[config.mk]
export PLATFORM = asap7
export DESIGN_NAME = scsi_port_sequencer_flat
export DESIGN_NICKNAME = d
export VERILOG_FILES = /design/src/rtl/scsi_port_sequencer_if.sv /design/src/rtl/scsi_port_sequencer.sv /design/src/flat_wrapper.sv
export SDC_FILE = /design/constraint.sdc
export NUM_CORES = 1
export LEC_CHECK = 0
export ABC_AREA = 1
export CAP_MARGIN = 20
export CORE_UTILIZATION = 44
export CORNER = BC
export CTS_CLUSTER_DIAMETER = 30
export CTS_CLUSTER_SIZE = 28
export DETAILED_ROUTE_END_ITERATION = 6
export DONT_BUFFER_PORTS = 1
export PLACE_DENSITY = 0.57
export SLEW_MARGIN = 5
export SYNTH_ARGS = -nofsm -noshare
export SYNTH_HDL_FRONTEND = slang
export SYNTH_SLANG_ARGS = --single-unit
[constraint.sdc]
# times in ps, capacitances in fF
create_clock -name SCLK -period 345 [get_ports SCLK]
set_input_delay 51.75 -clock SCLK [delete_from_list [all_inputs] [get_ports SCLK]]
set_output_delay 51.75 -clock SCLK [all_outputs]
set_load 2 [all_outputs]
[src/rtl/scsi_port_sequencer_if.sv]
// Bus bundle between the requesters (CPU decode / DMA engine) and the
// WD33C93A port sequencer, including the chip-side strobes.
interface scsi_port_sequencer_if;
    logic CPU_REQ;
    logic CPU_RW;
    logic DMA_REQ;
    logic DMA_RW;
    logic CSS_n;
    logic DACK_n;
    logic IOR_n;
    logic IOW_n;
    logic LATCH_EN;
    logic CPU_ACK;
    logic DMA_ACK;
    logic GRANT_DMA;
    logic BUSY;

    modport master (
        output CPU_REQ, CPU_RW, DMA_REQ, DMA_RW,
        input  CSS_n, DACK_n, IOR_n, IOW_n, LATCH_EN,
        input  CPU_ACK, DMA_ACK, GRANT_DMA, BUSY
    );

    modport slave (
        input  CPU_REQ, CPU_RW, DMA_REQ, DMA_RW,
        output CSS_n, DACK_n, IOR_n, IOW_n, LATCH_EN,
        output CPU_ACK, DMA_ACK, GRANT_DMA, BUSY
    );
endinterface

[src/rtl/scsi_port_sequencer.sv]
// SCSI port (WD33C93A) access sequencer: round-robin arbitration between
// CPU register cycles and DMA data cycles, with programmable setup /
// strobe / hold timing. All outputs are registered.
module scsi_port_sequencer #(
    parameter int unsigned SETUP_CYC  = 1,
    parameter int unsigned STROBE_CYC = 3,
    parameter int unsigned HOLD_CYC   = 1,
    parameter int unsigned CNT_W      = 3
) (
    input  logic SCLK,
    input  logic RST,
    scsi_port_sequencer_if.slave bus
);

    typedef enum logic [2:0] {
        IDLE,
        SETUP,
        STROBE,
        HOLD,
        ACKWAIT
    } state_t;

    localparam logic [CNT_W-1:0] SETUP_LD  = CNT_W'(SETUP_CYC);
    localparam logic [CNT_W-1:0] STROBE_LD = CNT_W'(STROBE_CYC);
    localparam logic [CNT_W-1:0] HOLD_LD   = CNT_W'(HOLD_CYC);
    localparam logic [CNT_W-1:0] ONE       = CNT_W'(1);

    state_t           state, state_n;
    logic [CNT_W-1:0] cnt, cnt_n;
    logic             owner_dma, owner_dma_n;
    logic             rw, rw_n;
    logic             last_dma, last_dma_n;
    logic             done;
    logic             pick_dma;

    logic css_n_d, dack_n_d, ior_n_d, iow_n_d, latch_d;
    logic cpu_ack_d, dma_ack_d, grant_d, busy_d;
    logic phase;

    // State register: FSM state, phase counter, latched owner/direction.
    always_ff @(posedge SCLK or posedge RST) begin
        if (RST) begin
            state     <= IDLE;
            cnt       <= '0;
            owner_dma <= 1'b0;
            rw        <= 1'b0;
            last_dma  <= 1'b1;
        end else begin
            state     <= state_n;
            cnt       <= cnt_n;
            owner_dma <= owner_dma_n;
            rw        <= rw_n;
            last_dma  <= last_dma_n;
        end
    end

    // Next-state logic: arbitration in IDLE, phase counting, completion.
    always_comb begin
        state_n     = state;
        cnt_n       = cnt;
        owner_dma_n = owner_dma;
        rw_n        = rw;
        last_dma_n  = last_dma;
        done        = 1'b0;
        pick_dma    = 1'b0;
        unique case (state)
            IDLE: begin
                // The DMA_ACK cycle is never a grant cycle, so a held
                // DMA_REQ always sees one full IDLE cycle between transfers.
                if (!bus.DMA_ACK && (bus.CPU_REQ || bus.DMA_REQ)) begin
                    pick_dma    = bus.DMA_REQ && (!bus.CPU_REQ || !last_dma);
                    owner_dma_n = pick_dma;
                    rw_n        = pick_dma ? bus.DMA_RW : bus.CPU_RW;
                    last_dma_n  = pick_dma;
                    if (SETUP_CYC != 0) begin
                        state_n = SETUP;
                        cnt_n   = SETUP_LD;
                    end else begin
                        state_n = STROBE;
                        cnt_n   = STROBE_LD;
                    end
                end
            end
            SETUP: begin
                if (cnt == ONE) begin
                    state_n = STROBE;
                    cnt_n   = STROBE_LD;
                end else begin
                    cnt_n = cnt - ONE;
                end
            end
            STROBE: begin
                if (cnt == ONE) begin
                    if (HOLD_CYC != 0) begin
                        state_n = HOLD;
                        cnt_n   = HOLD_LD;
                    end else begin
                        done = 1'b1;
                    end
                end else begin
                    cnt_n = cnt - ONE;
                end
            end
            HOLD: begin
                if (cnt == ONE) begin
                    done = 1'b1;
                end else begin
                    cnt_n = cnt - ONE;
                end
            end
            ACKWAIT: begin
                if (!bus.CPU_REQ) begin
                    state_n = IDLE;
                end
            end
            default: begin
                state_n = IDLE;
            end
        endcase
        if (done) begin
            state_n = owner_dma ? IDLE : ACKWAIT;
            cnt_n   = '0;
        end
    end

    // Output decode from the next state so every output is a register.
    always_comb begin
        phase     = (state_n == SETUP) || (state_n == STROBE) || (state_n == HOLD);
        css_n_d   = !(phase && !owner_dma_n);
        dack_n_d  = !(phase && owner_dma_n);
        ior_n_d   = !((state_n == STROBE) && rw_n);
        iow_n_d   = !((state_n == STROBE) && !rw_n);
        latch_d   = (state_n == STROBE) && rw_n && (cnt_n == ONE);
        cpu_ack_d = (state_n == ACKWAIT);
        dma_ack_d = done && owner_dma;
        grant_d   = phase && owner_dma_n;
        busy_d    = (state_n != IDLE);
    end

    // Output registers.
    always_ff @(posedge SCLK or posedge RST) begin
        if (RST) begin
            bus.CSS_n     <= 1'b1;
            bus.DACK_n    <= 1'b1;
            bus.IOR_n     <= 1'b1;
            bus.IOW_n     <= 1'b1;
            bus.LATCH_EN  <= 1'b0;
            bus.CPU_ACK   <= 1'b0;
            bus.DMA_ACK   <= 1'b0;
            bus.GRANT_DMA <= 1'b0;
            bus.BUSY      <= 1'b0;
        end else begin
            bus.CSS_n     <= css_n_d;
            bus.DACK_n    <= dack_n_d;
            bus.IOR_n     <= ior_n_d;
            bus.IOW_n     <= iow_n_d;
            bus.LATCH_EN  <= latch_d;
            bus.CPU_ACK   <= cpu_ack_d;
            bus.DMA_ACK   <= dma_ack_d;
            bus.GRANT_DMA <= grant_d;
            bus.BUSY      <= busy_d;
        end
    end

endmodule

[src/flat_wrapper.sv]
// flat-port wrapper written by rule: the top's interface ports become plain ports
module scsi_port_sequencer_flat 
#(
    parameter int unsigned SETUP_CYC  = 1,
    parameter int unsigned STROBE_CYC = 3,
    parameter int unsigned HOLD_CYC   = 1,
    parameter int unsigned CNT_W      = 3
)
  (SCLK, RST, bus_CPU_REQ, bus_CPU_RW, bus_DMA_REQ, bus_DMA_RW, bus_CSS_n, bus_DACK_n, bus_IOR_n, bus_IOW_n, bus_LATCH_EN, bus_CPU_ACK, bus_DMA_ACK, bus_GRANT_DMA, bus_BUSY);
  scsi_port_sequencer_if bus_i ();
  input  logic SCLK;
  input  logic RST;
  input wire logic [$bits(bus_i.CPU_REQ)-1:0] bus_CPU_REQ;
  input wire logic [$bits(bus_i.CPU_RW)-1:0] bus_CPU_RW;
  input wire logic [$bits(bus_i.DMA_REQ)-1:0] bus_DMA_REQ;
  input wire logic [$bits(bus_i.DMA_RW)-1:0] bus_DMA_RW;
  output wire logic [$bits(bus_i.CSS_n)-1:0] bus_CSS_n;
  output wire logic [$bits(bus_i.DACK_n)-1:0] bus_DACK_n;
  output wire logic [$bits(bus_i.IOR_n)-1:0] bus_IOR_n;
  output wire logic [$bits(bus_i.IOW_n)-1:0] bus_IOW_n;
  output wire logic [$bits(bus_i.LATCH_EN)-1:0] bus_LATCH_EN;
  output wire logic [$bits(bus_i.CPU_ACK)-1:0] bus_CPU_ACK;
  output wire logic [$bits(bus_i.DMA_ACK)-1:0] bus_DMA_ACK;
  output wire logic [$bits(bus_i.GRANT_DMA)-1:0] bus_GRANT_DMA;
  output wire logic [$bits(bus_i.BUSY)-1:0] bus_BUSY;
  assign bus_i.CPU_REQ = bus_CPU_REQ;
  assign bus_i.CPU_RW = bus_CPU_RW;
  assign bus_i.DMA_REQ = bus_DMA_REQ;
  assign bus_i.DMA_RW = bus_DMA_RW;
  assign bus_CSS_n = bus_i.CSS_n;
  assign bus_DACK_n = bus_i.DACK_n;
  assign bus_IOR_n = bus_i.IOR_n;
  assign bus_IOW_n = bus_i.IOW_n;
  assign bus_LATCH_EN = bus_i.LATCH_EN;
  assign bus_CPU_ACK = bus_i.CPU_ACK;
  assign bus_DMA_ACK = bus_i.DMA_ACK;
  assign bus_GRANT_DMA = bus_i.GRANT_DMA;
  assign bus_BUSY = bus_i.BUSY;
  scsi_port_sequencer #(.SETUP_CYC(SETUP_CYC), .STROBE_CYC(STROBE_CYC), .HOLD_CYC(HOLD_CYC), .CNT_W(CNT_W)) u_core (.SCLK(SCLK), .RST(RST), .bus(bus_i));
endmodule
[asap7_excerpts/config.mk]
# From asap7/config.mk (excerpt)
# The design's config.mk overrides what is set with ?=.
export DONT_USE_CELLS          = *x1p*_ASAP7* *xp*_ASAP7*
export DONT_USE_CELLS          += SDF* ICG*
export PLACE_DENSITY ?= 0.60
export MIN_ROUTING_LAYER       ?= M2
export MIN_CLK_ROUTING_LAYER   ?= M4
export MAX_ROUTING_LAYER       ?= M7
[asap7_excerpts/tech.lef]
# From asap7/lef/asap7_tech_1x_201209.lef (excerpt)
LAYER M2
  TYPE ROUTING ;
  DIRECTION HORIZONTAL ;
  WIDTH 0.018 ;
  PITCH 0.045 0.036 ;
END M2
LAYER M3
  TYPE ROUTING ;
  DIRECTION VERTICAL ;
  PITCH 0.036 ;
  WIDTH 0.018 ;
END M3
LAYER M4
  TYPE ROUTING ;
  DIRECTION HORIZONTAL ;
  PITCH 0.048 ;
  WIDTH 0.024 ;
END M4
LAYER M5
  TYPE ROUTING ;
  DIRECTION VERTICAL ;
  PITCH 0.048 ;
  WIDTH 0.024 ;
END M5
LAYER M6
  TYPE ROUTING ;
  DIRECTION HORIZONTAL ;
  PITCH 0.064 ;
  WIDTH 0.032 ;
END M6
LAYER M7
  TYPE ROUTING ;
  DIRECTION VERTICAL ;
  PITCH 0.064 ;
  WIDTH 0.032 ;
  TYPE ROUTING ;
  DIRECTION VERTICAL ;
END M7
# From asap7/lef/asap7sc7p5t_28_R_1x_220121a.lef (excerpt)
SITE asap7sc7p5t
  CLASS CORE ;
  SIZE 0.054 BY 0.270 ;
END asap7sc7p5t
[asap7_excerpts/setRC.tcl]
# From asap7/setRC.tcl (excerpt)
# Resistance in kohm and capacitance in fF, per um of wire. Final timing uses extracted values instead.
set_layer_rc -layer M2 -resistance 4.62311E-02 -capacitance 1.84542E-01
set_layer_rc -layer M3 -resistance 3.63251E-02 -capacitance 1.53955E-01
set_layer_rc -layer M4 -resistance 2.03083E-02 -capacitance 1.89434E-01
set_layer_rc -layer M5 -resistance 1.93005E-02 -capacitance 1.71593E-01
set_layer_rc -layer M6 -resistance 1.18619E-02 -capacitance 1.76146E-01
set_layer_rc -layer M7 -resistance 1.25311E-02 -capacitance 1.47030E-01
set_wire_rc -signal -resistance 3.23151E-02 -capacitance 1.73323E-01
set_wire_rc -clock -resistance 5.13971E-02 -capacitance 1.44549E-01
[asap7_excerpts/cells.lib]
/* Excerpt of the cell library that the flow read, with its values unchanged. Cells: for some kinds
   of gate, the type with the most instances after synthesis (run 1). It also covers part of the
   worst setup path after synthesis (run 1). Delay tables are given for some arcs of that path. The
   other tables are samples, cut to their first index points. Units and nominal conditions, the same
   in each file, are given once. Everything else is left out. */
/* asap7/lib/NLDM/asap7sc7p5t_AO_RVT_FF_nldm_211120.lib.gz */
library (asap7sc7p5t_AO_RVT_FF_nldm_211120) {
  delay_model : table_lookup;
  capacitive_load_unit (1,ff);
  leakage_power_unit : "1pW";
  time_unit : "1ps";
  voltage_unit : "1V";
  nom_temperature : 0;
  nom_voltage : 0.77;
  operating_conditions (PVT_0P77V_0C) {
    process : 1;
    temperature : 0;
    voltage : 0.77;
  }
  power_lut_template (power_template_7x7_x1) {
    variable_1 : input_transition_time;
    variable_2 : total_output_net_capacitance;
  }
  cell (AOI21x1_ASAP7_75t_R) {
    area : 0.11664;
    leakage_power () {
      value : 80.7926;
    }
    pin (Y) {
      direction : output;
      function : "(!A1 * !B) + (!A2 * !B)";
      max_capacitance : 23.04;
      internal_power () {
        related_pin : "B";
        when : "(!A1 * !A2)";
        rise_power (power_template_7x7_x1) {
          index_1 ("5, 10");
          index_2 ("0.36, 0.72, 1.44");
          values ( \
            "0.3248, 0.329582, 0.334552", \
            "0.319334, 0.321987, 0.326667" \
          );
        }
      }
    }
    pin (A1) {
      direction : input;
      capacitance : 1.23979;
      rise_capacitance : 1.22328;
      fall_capacitance : 1.23979;
    }
    pin (A2) {
      direction : input;
      capacitance : 1.08977;
      rise_capacitance : 1.08884;
      fall_capacitance : 1.08977;
    }
    pin (B) {
      direction : input;
      capacitance : 1.24162;
      rise_capacitance : 1.24162;
      fall_capacitance : 1.23913;
    }
  }
}
/* asap7/lib/NLDM/asap7sc7p5t_INVBUF_RVT_FF_nldm_220122.lib.gz */
library (asap7sc7p5t_INVBUF_RVT_FF_nldm_211120) {
  lu_table_template (delay_template_7x7_x1) {
    variable_1 : input_net_transition;
    variable_2 : total_output_net_capacitance;
  }
  cell (INVx1_ASAP7_75t_R) {
    area : 0.04374;
    leakage_power () {
      value : 32.6162;
    }
    pin (Y) {
      direction : output;
      function : "!A";
      max_capacitance : 46.08;
      timing () {
        related_pin : "A";
        timing_sense : negative_unate;
        timing_type : combinational;
        cell_fall (delay_template_7x7_x1) {
          index_1 ("5, 10, 20, 40, 80, 160, 320");
          index_2 ("0.72, 1.44, 2.88, 5.76, 11.52, 23.04, 46.08");
          values ( \
            "4.69356, 6.37879, 9.72935, 16.3992, 29.7051, 56.2699, 109.458", \
            "5.91043, 7.93671, 11.3697, 17.9746, 31.2557, 57.8164, 110.967", \
            "7.4414, 10.1602, 14.3589, 21.2492, 34.4354, 61.0358, 114.182", \
            "9.35102, 13.0167, 18.6943, 27.2499, 40.9069, 67.4718, 120.526", \
            "11.6061, 16.525, 24.021, 35.6269, 53.035, 80.1167, 133.667", \
            "14.0438, 20.6049, 30.6629, 45.8437, 69.4384, 104.651, 159.314", \
            "15.9662, 24.7547, 38.2493, 58.9832, 90.5531, 137.12, 207.424" \
          );
        }
      }
    }
    pin (A) {
      direction : input;
      capacitance : 0.683716;
      rise_capacitance : 0.683678;
      fall_capacitance : 0.683716;
    }
  }
}
/* asap7/lib/NLDM/asap7sc7p5t_SIMPLE_RVT_FF_nldm_211120.lib.gz */
library (asap7sc7p5t_SIMPLE_RVT_FF_nldm_250407) {
  lu_table_template (delay_template_7x7) {
    variable_1 : input_net_transition;
    variable_2 : total_output_net_capacitance;
  }
  cell (NAND2x1_ASAP7_75t_R) {
    area : 0.08748;
    cell_leakage_power : 73.0228;
    leakage_power () {
      value : 73.0228;
    }
    pin (Y) {
      direction : output;
      function : "(!A) + (!B)";
      max_capacitance : 46.08;
    }
    pin (A) {
      direction : input;
      capacitance : 1.07898;
      rise_capacitance : 1.07898;
      fall_capacitance : 1.04531;
    }
    pin (B) {
      direction : input;
      capacitance : 1.08055;
      rise_capacitance : 1.07894;
      fall_capacitance : 1.08055;
    }
  }
  cell (NAND2x2_ASAP7_75t_R) {
    area : 0.1458;
    pin (Y) {
      direction : output;
      function : "(!A) + (!B)";
      max_capacitance : 92.16;
      timing () {
        related_pin : "B";
        timing_sense : negative_unate;
        timing_type : combinational;
        cell_fall (delay_template_7x7) {
          index_1 ("5, 10, 20, 40, 80, 160, 320");
          index_2 ("1.44, 2.88, 5.76, 11.52, 23.04, 46.08, 92.16");
          values ( \
            "5.19586, 6.74077, 9.7204, 15.5943, 27.2733, 50.5912, 97.2108", \
            "6.33679, 8.18775, 11.2237, 17.1119, 28.8092, 52.1383, 98.758", \
            "7.66387, 10.1078, 13.9841, 20.1783, 31.9038, 55.2383, 101.869", \
            "9.16517, 12.4305, 17.5801, 25.558, 38.0818, 61.4642, 108.167", \
            "10.6479, 14.888, 21.7986, 32.4248, 48.6971, 73.8867, 120.57", \
            "11.4928, 17.1735, 26.2761, 40.5253, 62.1803, 94.8745, 145.462", \
            "10.3385, 17.9382, 30.049, 48.7805, 77.8976, 121.511, 187.362" \
          );
        }
      }
    }
    pin (A) {
      direction : input;
      capacitance : 2.09909;
      rise_capacitance : 2.09909;
      fall_capacitance : 2.03619;
    }
    pin (B) {
      direction : input;
      capacitance : 2.22176;
      rise_capacitance : 2.21795;
      fall_capacitance : 2.22176;
    }
  }
}
/* asap7/lib/NLDM/asap7sc7p5t_SEQ_RVT_FF_nldm_220123.lib */
library (asap7sc7p5t_SEQ_RVT_FF_nldm_220123) {
  lu_table_template (delay_template_7x7) {
    variable_1 : input_net_transition;
    variable_2 : total_output_net_capacitance;
  }
  power_lut_template (passive_power_template_7x1) {
    variable_1 : input_transition_time;
  }
  cell (DFFASRHQNx1_ASAP7_75t_R) {
    area : 0.37908;
    leakage_power () {
      value : 190.671;
    }
    pin (QN) {
      direction : output;
      function : "IQN";
      max_capacitance : 46.08;
      timing () {
        related_pin : "CLK";
        timing_sense : non_unate;
        timing_type : rising_edge;
        cell_fall (delay_template_7x7) {
          index_1 ("5, 10, 20, 40, 80, 160, 320");
          index_2 ("0.72, 1.44, 2.88, 5.76, 11.52, 23.04, 46.08");
          values ( \
            "36.5224, 40.4407, 46.7566, 56.3899, 71.9257, 99.6584, 153.253", \
            "38.0546, 41.9779, 48.2945, 57.9249, 73.4601, 101.169, 154.744", \
            "40.8568, 44.7739, 51.0991, 60.73, 76.2625, 103.966, 157.508", \
            "45.0069, 48.9207, 55.2367, 64.8754, 80.4174, 108.155, 161.747", \
            "50.5199, 54.4289, 60.7485, 70.3828, 85.9414, 113.695, 167.257", \
            "57.7569, 61.6462, 67.9493, 77.5765, 93.1119, 120.851, 174.49", \
            "66.8251, 70.6945, 76.9778, 86.5942, 102.135, 129.85, 183.41" \
          );
        }
      }
    }
    pin (CLK) {
      direction : input;
      capacitance : 0.503152;
      rise_capacitance : 0.503152;
      fall_capacitance : 0.502958;
      internal_power () {
        when : "(!D * !RESETN * !SETN * !QN)";
        rise_power (passive_power_template_7x1) {
          index_1 ("5, 10, 20");
          values ( \
            "0.3345, 0.32966, 0.324972" \
          );
        }
      }
    }
    pin (D) {
      direction : input;
      capacitance : 0.623429;
      rise_capacitance : 0.623429;
      fall_capacitance : 0.620511;
    }
    pin (RESETN) {
      direction : input;
      capacitance : 0.802909;
      rise_capacitance : 0.802909;
      fall_capacitance : 0.800303;
    }
    pin (SETN) {
      direction : input;
      capacitance : 1.16446;
      rise_capacitance : 1.16211;
      fall_capacitance : 1.16446;
    }
    ff (IQN,IQNN) {
      clear : "!SETN";
      clocked_on : "CLK";
      next_state : "!D";
      preset : "!RESETN";
    }
  }
}
### Cells and area after synthesis (run 1), for the excerpt's cell types

Instances and area
* INVx1: number 23, area of all instances 1.006 um2
* DFFASRHQNx1: number 17, area of all instances 6.444 um2
* AOI21x1: number 9, area of all instances 1.050 um2
* NAND2x1: number 9, area of all instances 0.787 um2
* NAND2x2: number 8, area of all instances 1.166 um2
* other types (20): number 47, area of all instances 5.715 um2
* total: number 113, area of all instances 16.169 um2

### Slew, load and delay along the worst setup path after synthesis (run 1)

OpenSTA, ideal clock, no wires.

* kind: reg2reg
* clock arrival at the launching flip-flop: 0.0 ps

Arcs
* DFFASRHQNx1: timing arc CLK->QN, edges rise->fall, input transition 0.0 ps, load 6.29 fF, arc delay 56.3 ps, output arrival 56.3 ps
* NAND3x2: timing arc B->Y, edges fall->rise, input transition 42.9 ps, load 5.30 fF, arc delay 26.7 ps, output arrival 83.0 ps
* INVx1: timing arc A->Y, edges rise->fall, input transition 30.9 ps, load 3.27 fF, arc delay 17.8 ps, output arrival 100.7 ps
* NAND2x2: timing arc B->Y, edges fall->rise, input transition 22.5 ps, load 5.91 fF, arc delay 18.3 ps, output arrival 119.1 ps
* NAND2x2: timing arc A->Y, edges rise->fall, input transition 23.7 ps, load 6.23 fF, arc delay 13.9 ps, output arrival 133.0 ps
* NAND2x2: timing arc A->Y, edges fall->rise, input transition 20.0 ps, load 3.30 fF, arc delay 15.2 ps, output arrival 148.2 ps
* NAND2x2: timing arc B->Y, edges rise->fall, input transition 17.6 ps, load 3.21 fF, arc delay 10.1 ps, output arrival 158.3 ps
* INVx4: timing arc A->Y, edges fall->rise, input transition 13.0 ps, load 0.62 fF, arc delay 5.0 ps, output arrival 163.3 ps

* arrival: 163.3 ps
* data required time: 330.5 ps
* slack: 167.2 ps

==> out/qor.csv, run 1 <==
stage,metric,value,unit
run_status,status,completed,
placement,placed wire-length estimate,188.1,um
grt,M4 usage,0.01951,
setup_path,crit path DAT,231,ps
sta,Final min period,212.0,ps
floorplan,core area,35.60,sq um
synthesis,Synth top area share,0.3986,
grt,first-pass GRT wire length,402,um
setup_path,WP buf/inv,0,
synthesis,Mean Syn Cell Area,0.1431,sq um
run,Max-cap violations,0,
sta,Final Hold Viols,0,
clock_network,Clock Pin Slew Worst Setup and Hold Paths,21,ps
synthesis,cells after synthesis,113,
grt,total gr overflow,0,
synthesis,synth cell count leaders,"INVx1 (23), DFFASRHQNx1 (17), AOI21x1 (9), NAND2x1 (9)",
synthesis,Seq cells post-synth,17,
route,wire per inst,1.293,um
setup_path,worst reg2reg startpoint,u_core.bus.CPU_ACK,
power_and_ir_drop,VDD IR max,5664,uV
route,drt pass-1 iters,2,
clock_network,Clock Sinks,17,
synthesis,"area leader, netlist",DFFASRHQNx1,
setup_path,crit-path most repeated cell,NAND2x2,
layout,share of cells above drive strength 1,0.2385,
setup_path,Worst Setup Start Kind,flip-flop,
power_and_ir_drop,PwrDens,28560,mW/mm^2
setup_path,"CP delay by family, top",simple AND/OR/NAND/NOR gates,
placement,I/O Buffers,0,
floorplan,die extent in x,8.062,um
setup_path,Crit-path slowest cell,DFFASRHQNx1,
power_and_ir_drop,overall power,507.6,uW
floorplan,Die Height,8.062,um
layout,# fillers,190,
route,Remaining DRCs,0,
synthesis,synth top area cells,"DFFASRHQNx1 (40%), NAND2x2 (7.2%), AOI21x1 (6.5%)",
floorplan,die area,65.00,sq um
grt,Total GRT Usage,0.04852,
clock_network,Post-CTS Setup Repair Bufs,0,
clock_network,CTS root buf,BUFx2,
grt,GR Layer Usage M3,0.09762,
sta,Rel. slew slack,0.6432,
setup_path,critical path class,reg2reg,
grt,largest net degree at the start of global routing,18,
route,final wirelength,225,um
grt,number of global-route vias before repair,924,
sta,fin crit share,0.6146,
layout,Inserted Diodes,0,
sta,RSZ-0062 raised after global routing,false,
synthesis,Post-Synthesis Cell Area,16.17,sq um
setup_path,CP max FO,9,
synthesis,post-synthesis sequential area ratio,0.3986,
grt,global routing usage on M2,0.09614,
route,vias per cell,5.098,
clock_network,CTS Buf Count,3,
synthesis,synth unique cells,25,
min_path,hold crit path type,in2async,
route,Post-DRT Antenna Nets,0,
layout,P&R area growth vs syn,9.920,%
setup_path,CP endpoint kind,flip-flop,
floorplan,io pins,15,
clock_network,post_cts resized,0,
setup_path,CP peak stage delay,82,ps
clock_network,Clock Latency Late Sink,32,ps
layout,final net count,137,
synthesis,most frequent cell after synthesis,INVx1,
synthesis,Synth warnings,1,
placement,final RePlAce weighted congestion,0.4962,
route,initial drt markers,10,
floorplan,initial core utilization,0.4541,
synthesis,dominant synthesized flop cell,DFFASRHQNx1,
clock_network,TritonCTS clock tree,built,
setup_path,"Cell Chain, Critical Path",NAND3x2 > NOR2x2 > NOR2x1 > NAND2x2 > NAND2x2 > NAND2x2 > NAND2x2,
sta,fmax,4716,MHz
setup_path,cells on worst reg2reg path,7,
sta,Worst Skew,2.064,ps
setup_path,Worst R2R End,u_core.bus.DACK_n,
power_and_ir_drop,Leak Pwr,8.245,nW
clock_network,H-Tree Depth,1,
sta,Worst-Margin Slew,114.2,ps
setup_path,worst reg2reg setup slack,133,ps
synthesis,Async SR Flop Fraction,1.000,
grt,most used routing layer in global routing,M3,
sta,Final Max Slew Viols,0,
setup_path,CP required,364,ps
floorplan,Rows,22,
clock_network,Post-CTS Hold Fix Bufs,0,
route,via count,887,
setup_path,Worst Setup SP,u_core.bus.CPU_ACK,
sta,setup TNS,0,ps
sta,Final setup viols,0,
clock_network,clk buf depth,2,
[state kept, by name, summed over array words and instances (netlist names)]
| name | count |
|---|---|
| u_core.bus.IOR_n | 1 |
| u_core.last_dma | 1 |
| u_core.bus.GRANT_DMA | 1 |
| u_core.cnt | 3 |
| u_core.bus.BUSY | 1 |
| u_core.state | 2 |
| u_core.bus.CSS_n | 1 |
| u_core.owner_dma | 1 |
| u_core.bus.IOW_n | 1 |
| u_core.bus.DACK_n | 1 |
| u_core.bus.LATCH_EN | 1 |
| u_core.bus.CPU_ACK | 1 |
| u_core.rw | 1 |
| u_core.bus.DMA_ACK | 1 |
[metrics by stage]
step                      utilization  cell area (sq um)  instances  worst slack [ps]  hold slack (ps)
after floorplan                     -              16.87        129             167.2            38.87
after global placement         0.4910              17.48        170             137.0            40.92
after detailed placement       0.4910              17.48        170             136.1            40.11
after CTS                      0.4992              17.77        174             132.4            30.84
after global routing           0.4992              17.77        174             125.6            30.36
final                          0.4992              17.77        174             133.0            31.03
[power by group]
part	switching, mW	leakage (nW)	internal, mW
Combinational	0.196	6.10	0.106
Sequential	0.0506	1.97	0.117
Clock	0.0225	0.174	0.0155
[worst reg2reg max path, stage by stage, from the launching register on]
cell         delay [ps]
DFFASRHQNx1          82
NAND3x2              35
NOR2x2               17
NOR2x1               15
NAND2x2              12
NAND2x2              14
NAND2x2              11
NAND2x2              12
[worst max-delay path by stage]
stage                                 endpoint  slack, ps  cells past startpoint
after detailed placement     u_core.bus.DACK_n        136                      7
final                        u_core.bus.DACK_n        133                      7
after global placement       u_core.bus.DACK_n        137                      7
after CTS                    u_core.bus.DACK_n        132                      7
after global routing         u_core.bus.DACK_n        126                      7
after floorplan           u_core.bus.GRANT_DMA        167                      7
[layout by cell type, fill, tap and decap left out]
| master | instances |
|---|---|
| OA21x2 | 1 |
| INVx2 | 1 |
| NAND2x1 | 9 |
| OR4x1 | 1 |
| AOI21x1 | 9 |
| AND2x2 | 2 |
| DFFASRHQNx1 | 17 |
| NAND3x1 | 3 |
| NAND2x2 | 8 |
| OR3x1 | 1 |
| INVx1 | 23 |
| XNOR2x2 | 1 |
| INVx6 | 1 |
| NOR2x2 | 5 |
| OAI21x1 | 8 |
| INVx3 | 3 |
| NOR2x1 | 7 |
| INVx4 | 2 |
| NAND3x2 | 2 |
| BUFx2 | 4 |
| OA211x2 | 1 |
| AO21x1 | 2 |
| TIEHIx1 | 17 |
| AND3x1 | 2 |
[cells by family after synthesis]
kind of cell | after synthesis | share of synthesized area
other cells | 1 | 0.002705
compound gates | 21 | 0.1470
flops | 17 | 0.3986
xor+xnor | 1 | 0.009919
simple gates | 40 | 0.3030
buf+inv | 33 | 0.1389
[routing by layer]
layer  vias to the layer above  routed length (um)  share of wire
M1                         351                   -              -
M2                         487                  82           0.36
M3                          34                 115           0.51
M4                          15                  16          0.071
M5                           0                  10          0.044
M6                           0                   0              0
M7                           -                   0              0
[area by class of cell]
cell class,count,area [sq um],area share
well taps,44,1.283,0.07219
tie cells,17,0.7436,0.04184
multi-input cells,62,7.436,0.4184
flip-flops and latches,17,6.444,0.3626
clock buffers,4,0.2916,0.01641
inverters,30,1.575,0.08860
(Power assumes the default switching activity.)
==> run 2, diff against run 1 <==
clock period = 220 ps   (was 345 ps; I/O delays follow)
==> run 2 against run 1 <==
Sequential share of layout area decreased by 0.53 points. Die area is the same. Power is 58% higher. Critical path type unchanged.
==> out/qor.csv, run 2 (synthesis results as in run 1) <==
stage,metric,value,unit,change
setup_path,CP peak stage delay,66,ps,-16 ps
clock_network,Clock Pin Slew Worst Setup and Hold Paths,22,ps,about the same
sta,RSZ-0062 raised after global routing,false,,
clock_network,TritonCTS clock tree,built,,
layout,max FFs per register,3,,unchanged
setup_path,crit-path most repeated cell,NAND2x2,,
placement,final RePlAce weighted congestion,0.4845,,-2.4%
sta,fmax,5050,MHz,+7.1%
clock_network,H-Tree Depth,1,,unchanged
placement,post-place setup slack,23.84,ps,-112.3 ps
floorplan,Rows,22,,unchanged
setup_path,Crit-path slowest cell,DFFASRHQNx1,,
layout,Inserted Diodes,0,,unchanged
setup_path,"CP delay by family, top",simple AND/OR/NAND/NOR gates,,
clock_network,Post-CTS Hold Fix Bufs,0,,unchanged
clock_network,CTS root buf,BUFx2,,
sta,setup TNS,0,ps,unchanged
sta,Final Hold Viols,0,,unchanged
power_and_ir_drop,VDD IR max,7976,uV,+41%
route,WL M2,82,um,unchanged
grt,number of global-route vias before repair,885,,-4.2%
route,via count,912,,+2.8%
min_path,hold crit path type,in2async,,
layout,utilization after layout,0.5066,,+0.007371
route,Post-DRT Antenna Nets,0,,unchanged
clock_network,Clock Sinks,17,,unchanged
placement,I/O Buffers,0,,unchanged
grt,first-pass GRT wire length,386,um,-4.0%
clock_network,Post-CTS Setup Repair Bufs,0,,unchanged
setup_path,CP required,241,ps,-123 ps
sta,Worst Skew,3.167,ps,+1.103 ps
sta,Final setup viols,0,,unchanged
route,initial drt markers,26,,+16
grt,Total GRT Usage,0.04729,,-0.001232
setup_path,critical path class,reg2reg,,
sta,Worst-Margin Slew,115.3,ps,+1.088 ps
layout,share of cells above drive strength 1,0.2556,,+0.01718
clock_network,clk buf depth,2,,unchanged
power_and_ir_drop,overall power,804.3,uW,+58%
sta,Rel. slew slack,0.6398,,-0.003400
sta,Final WS setup,21.98,ps,-111.0 ps
layout,Largest regs,"u_core.cnt (3), u_core.state (2)",,
route,WL M4,16,um,unchanged
setup_path,CP endpoint kind,flip-flop,,
layout,most flop-heavy register,u_core.cnt,,
layout,"commonest non-fill, non-tap cell in the layout",INVx1,,
sta,fin crit share,0.9001,,+0.2855
grt,total gr overflow,0,,unchanged
setup_path,WP buf/inv,2,,+2
power_and_ir_drop,PwrDens,44600,mW/mm^2,+56%
floorplan,Die Height,8.062,um,unchanged
floorplan,io pins,15,,unchanged
layout,sequential cell area,6.444,sq um,unchanged
clock_network,CTS Buf Count,3,,unchanged
run,Max-cap violations,0,,unchanged
floorplan,die area,65.00,sq um,unchanged
layout,# fillers,187,,-1.6%
route,Remaining DRCs,0,,unchanged
floorplan,core area,35.60,sq um,unchanged
setup_path,crit path DAT,219,ps,-12 ps
layout,most frequent cells in the layout,"INVx1 (23), DFFASRHQNx1 (17), TIEHIx1 (17), NAND2x1 (9), AOI21x1 (9)",,
placement,placed wire-length estimate,190.7,um,+1.4%
power_and_ir_drop,Leak Pwr,8.523,nW,+3.4%
sta,Final min period,198.0,ps,-14.02 ps
layout,Multi-input gate area,7.436,sq um,unchanged
layout,P&R area growth vs syn,11.54,%,
route,vias per cell,5.153,,+1.1%
clock_network,Clock Latency Late Sink,33,ps,about the same
grt,largest net degree at the start of global routing,18,,unchanged
floorplan,initial core utilization,0.4541,,unchanged
clock_network,post_cts resized,0,,unchanged
setup_path,Worst Setup Start Kind,flip-flop,,
route,drt pass-1 iters,2,,unchanged
run_status,status,completed,,
setup_path,CP max FO,6,,-3
floorplan,die extent in x,8.062,um,unchanged
setup_path,"Cell Chain, Critical Path",BUFx3 > AND3x1 > AOI21x1 > NAND2x2 > NAND2x2 > NAND2x2 > NAND2x2 > INVx4,,
sta,Hold Slack,11.69,ps,-19.34 ps
sta,Final Max Slew Viols,0,,unchanged
route,M3 WL post-DR,111,um,-3.5%
layout,final net count,140,,+2.2%
route,final wirelength,221,um,-1.8%
route,wire per inst,1.249,um,-3.4%
-- run 2: cell count changes in the layout (fill, tap and decap cells not counted) --
cell,change
BUFx3,+3
-- run 2: worst reg2reg max path, stage by stage (launching register included) --
cell and delay (ps):
DFFASRHQNx1 66, BUFx3 27, AND3x1 25, AOI21x1 12, NAND2x2 17, NAND2x2 13, NAND2x2 13, NAND2x2 11
INVx4 5
-- run 2: final timing paths --
| check | startpoint | end | cells after the start | slack (ps) |
|---|---|---|---|---|
| setup / recovery | u_core.bus.CPU_ACK | u_core.bus.GRANT_DMA | 8 | 22 |
| hold / removal | RST | u_core.bus.LATCH_EN | 1 | 12 |
| setup reg to reg | u_core.bus.CPU_ACK | u_core.bus.GRANT_DMA | 8 | 22 |
| hold reg to reg | u_core.owner_dma | u_core.bus.DMA_ACK | 1 | 42 |
| max in group asynchronous | RST | u_core.bus.CSS_n | 1 | 161 |
| min in group SCLK | bus_DMA_REQ | u_core.last_dma | 3 | 13 |
-- run 2: stage by stage --
step                      instances  instance area [sq um]
after floorplan                 129                  16.87
after global placement          173                  17.74
after detailed placement        173                  17.74
after CTS                       177                  18.04
after global routing            177                  18.04
final                           177                  18.04
-- run 2: area by class of cell --
type	instances	share of cell area
tie	17	0.04123
timing repair buffer	3	0.01455
inverter	30	0.08731
clock buffer	4	0.01617
tap	44	0.07114
multi-input combinational	62	0.4123
sequential	17	0.3573
-- run 2: where the power goes --
part | total (mW) | switching, mW | internal [mW]
Clock | 0.0595 | 0.0352 | 0.0243
Sequential | 0.244 | 0.0609 | 0.183
Combinational | 0.501 | 0.327 | 0.174
Total | 0.804 | 0.423 | 0.381
-- run 2: layer usage --
| layer | track usage | vias up | share of wire |
|---|---|---|---|
| M6 | 0 | 0 | 0 |
| M1 | - | 357 | - |
| M4 | 0.02203 | 12 | 0.072 |
| M5 | 0.02578 | 0 | 0.045 |
| M2 | 0.09603 | 510 | 0.37 |
| M3 | 0.08985 | 33 | 0.50 |
| M7 | 0 | - | 0 |
==> run 3, diff against run 2 <==
==> constraint.sdc (replaced) <==
# times in ps, capacitances in fF
create_clock -name SCLK -period 240 [get_ports SCLK]
set_input_delay 48 -clock SCLK [delete_from_list [all_inputs] [get_ports SCLK]]
set_output_delay 48 -clock SCLK [all_outputs]
set_load 2 [all_outputs]
==> run 3 against run 2 <==
Register-to-register slack better by 23 ps. Via count is 2.7% lower. Combinational power is 8.4% lower. Clock power is 9.4% lower. Setup slack better by 23 ps. Critical endpoint is now u_core.bus.DACK_n. Largest cell class unchanged. Largest power group unchanged. Highest routed layer unchanged.
==> out/qor.csv, run 3 (synthesis results as in run 1) <==
stage,metric,value,unit,change
run_status,status,completed,,
layout,Inserted Diodes,0,,unchanged
sta,Hold Slack,26.79,ps,+15.10 ps
clock_network,Clock Latency Late Sink,32,ps,about the same
setup_path,Worst Setup SP,u_core.bus.CPU_ACK,,
floorplan,io pins,15,,unchanged
sta,Final setup viols,0,,unchanged
floorplan,die extent in x,8.062,um,unchanged
route,wire per inst,1.243,um,-0.45%
power_and_ir_drop,VDD IR max,8642,uV,+8.4%
placement,placed wire-length estimate,187.6,um,-1.6%
clock_network,Post-CTS Hold Fix Bufs,0,,unchanged
route,Remaining DRCs,0,,unchanged
layout,most frequent cells in the layout,"INVx1 (23), DFFASRHQNx1 (17), TIEHIx1 (17), NAND2x1 (9), AOI21x1 (9)",,
placement,final RePlAce weighted congestion,0.4959,,+2.4%
layout,most flop-heavy register,u_core.cnt,,
route,Post-DRT Antenna Nets,0,,unchanged
floorplan,die area,65.00,sq um,unchanged
grt,number of global-route vias before repair,886,,+0.11%
grt,largest net degree at the start of global routing,18,,unchanged
clock_network,CTS root buf,BUFx2,,
sta,Final Hold Viols,0,,unchanged
route,final wirelength,220,um,-0.45%
setup_path,CP max FO,7,,+1
route,drt pass-1 iters,2,,unchanged
clock_network,H-Tree Depth,1,,unchanged
clock_network,Post-CTS Setup Repair Bufs,0,,unchanged
floorplan,Rows,22,,unchanged
layout,"commonest non-fill, non-tap cell in the layout",INVx1,,
run,Max-cap violations,0,,unchanged
layout,# fillers,191,,+2.1%
route,initial drt markers,22,,-15%
clock_network,post_cts resized,0,,unchanged
layout,share of cells above drive strength 1,0.2556,,unchanged
setup_path,worst reg2reg startpoint,u_core.bus.CPU_ACK,,
placement,I/O Buffers,0,,unchanged
layout,sequential cell area,6.444,sq um,unchanged
sta,setup TNS,0,ps,unchanged
sta,fin crit share,0.8142,,-0.08590
min_path,hold crit path type,in2async,,
grt,GR Layer Usage M3,0.08839,,-0.001457
power_and_ir_drop,PwrDens,40900,mW/mm^2,-8.3%
grt,first-pass GRT wire length,402,um,+4.1%
floorplan,core area,35.60,sq um,unchanged
grt,Total GRT Usage,0.04809,,+0.0007984
clock_network,clk buf depth,2,,unchanged
grt,global routing usage on M2,0.1055,,+0.009443
clock_network,CTS Buf Count,3,,unchanged
grt,total gr overflow,0,,unchanged
setup_path,CP required,261,ps,+19 ps
setup_path,Worst Setup Start Kind,flip-flop,,
sta,Worst-Margin Slew,113.4,ps,-1.824 ps
route,vias per cell,5.011,,-2.7%
clock_network,Clock Sinks,17,,unchanged
layout,final net count,140,,unchanged
sta,Final min period,195.4,ps,-2.613 ps
grt,most used routing layer in global routing,M2,,
grt,M4 usage,0.01951,,-0.002517
sta,Worst Skew,2.236,ps,-0.9314 ps
setup_path,critical path class,reg2reg,,
power_and_ir_drop,Leak Pwr,8.523,nW,unchanged
layout,Largest regs,"u_core.cnt (3), u_core.state (2)",,
route,via count,887,,-2.7%
layout,Multi-input gate area,7.436,sq um,unchanged
sta,fmax,5118,MHz,+1.3%
layout,max FFs per register,3,,unchanged
clock_network,TritonCTS clock tree,built,,
sta,RSZ-0062 raised after global routing,false,,
sta,Rel. slew slack,0.6455,,+0.005698
setup_path,crit path DAT,216,ps,-3 ps
sta,Final Max Slew Viols,0,,unchanged
clock_network,Clock Pin Slew Worst Setup and Hold Paths,21,ps,-2 ps
floorplan,Die Height,8.062,um,unchanged
floorplan,initial core utilization,0.4541,,unchanged
layout,P&R area growth vs syn,11.54,%,unchanged
setup_path,CP endpoint kind,flip-flop,,
-- run 3: worst paths after layout --
path	to	slack [ps]	cells after the start
setup / recovery	u_core.bus.DACK_n	45	7
hold / removal	u_core.rw	27	1
setup reg to reg	u_core.bus.DACK_n	45	7
hold reg to reg	u_core.bus.DMA_ACK	40	1
max in group asynchronous	u_core.bus.DACK_n	166	1
min in group SCLK	u_core.last_dma	28	3
-- run 3: per-stage QoR --
step / worst slack (ps) / instances / util / power, mW / cell area, sq um
after global placement: 47.89 / 173 / 0.4984 / 0.6907 / 17.74
after CTS: 44.40 / 177 / 0.5066 / 0.7451 / 18.04
after detailed placement: 46.06 / 173 / 0.4984 / 0.6913 / 17.74
after floorplan: 62.21 / 129 / - / 0.6788 / 16.87
after global routing: 37.99 / 177 / 0.5066 / 0.7716 / 18.04
final: 44.59 / 177 / 0.5066 / 0.7376 / 18.04
-- run 3: worst max-delay path, stage by stage, from the launching register on --
cell and delay, ps:
DFFASRHQNx1 72, NAND3x2 30, NOR2x2 16, NOR2x1 15, NAND2x2 12, NAND2x2 14
NAND2x2 11, NAND2x2 12
-- run 3: layer usage --
metal  up-vias  wire length (um)
M1         357                 -
M2         484                84
M3          33               108
M4          13                16
M5           0                11
M6           0                 0
M7           -                 0
-- run 3: cell type report --
type                       count  share of cell area
clock buffer                   4             0.01617
inverter                      30             0.08731
multi-input combinational     62              0.4123
sequential                    17              0.3573
tap                           44             0.07114
tie                           17             0.04123
timing repair buffer           3             0.01455
-- run 3: report_power, final --
part	internal [mW]	switching, mW	total [mW]
logic	0.159	0.300	0.459
registers	0.168	0.0568	0.225
clock network	0.0223	0.0317	0.0539
total	0.350	0.388	0.738
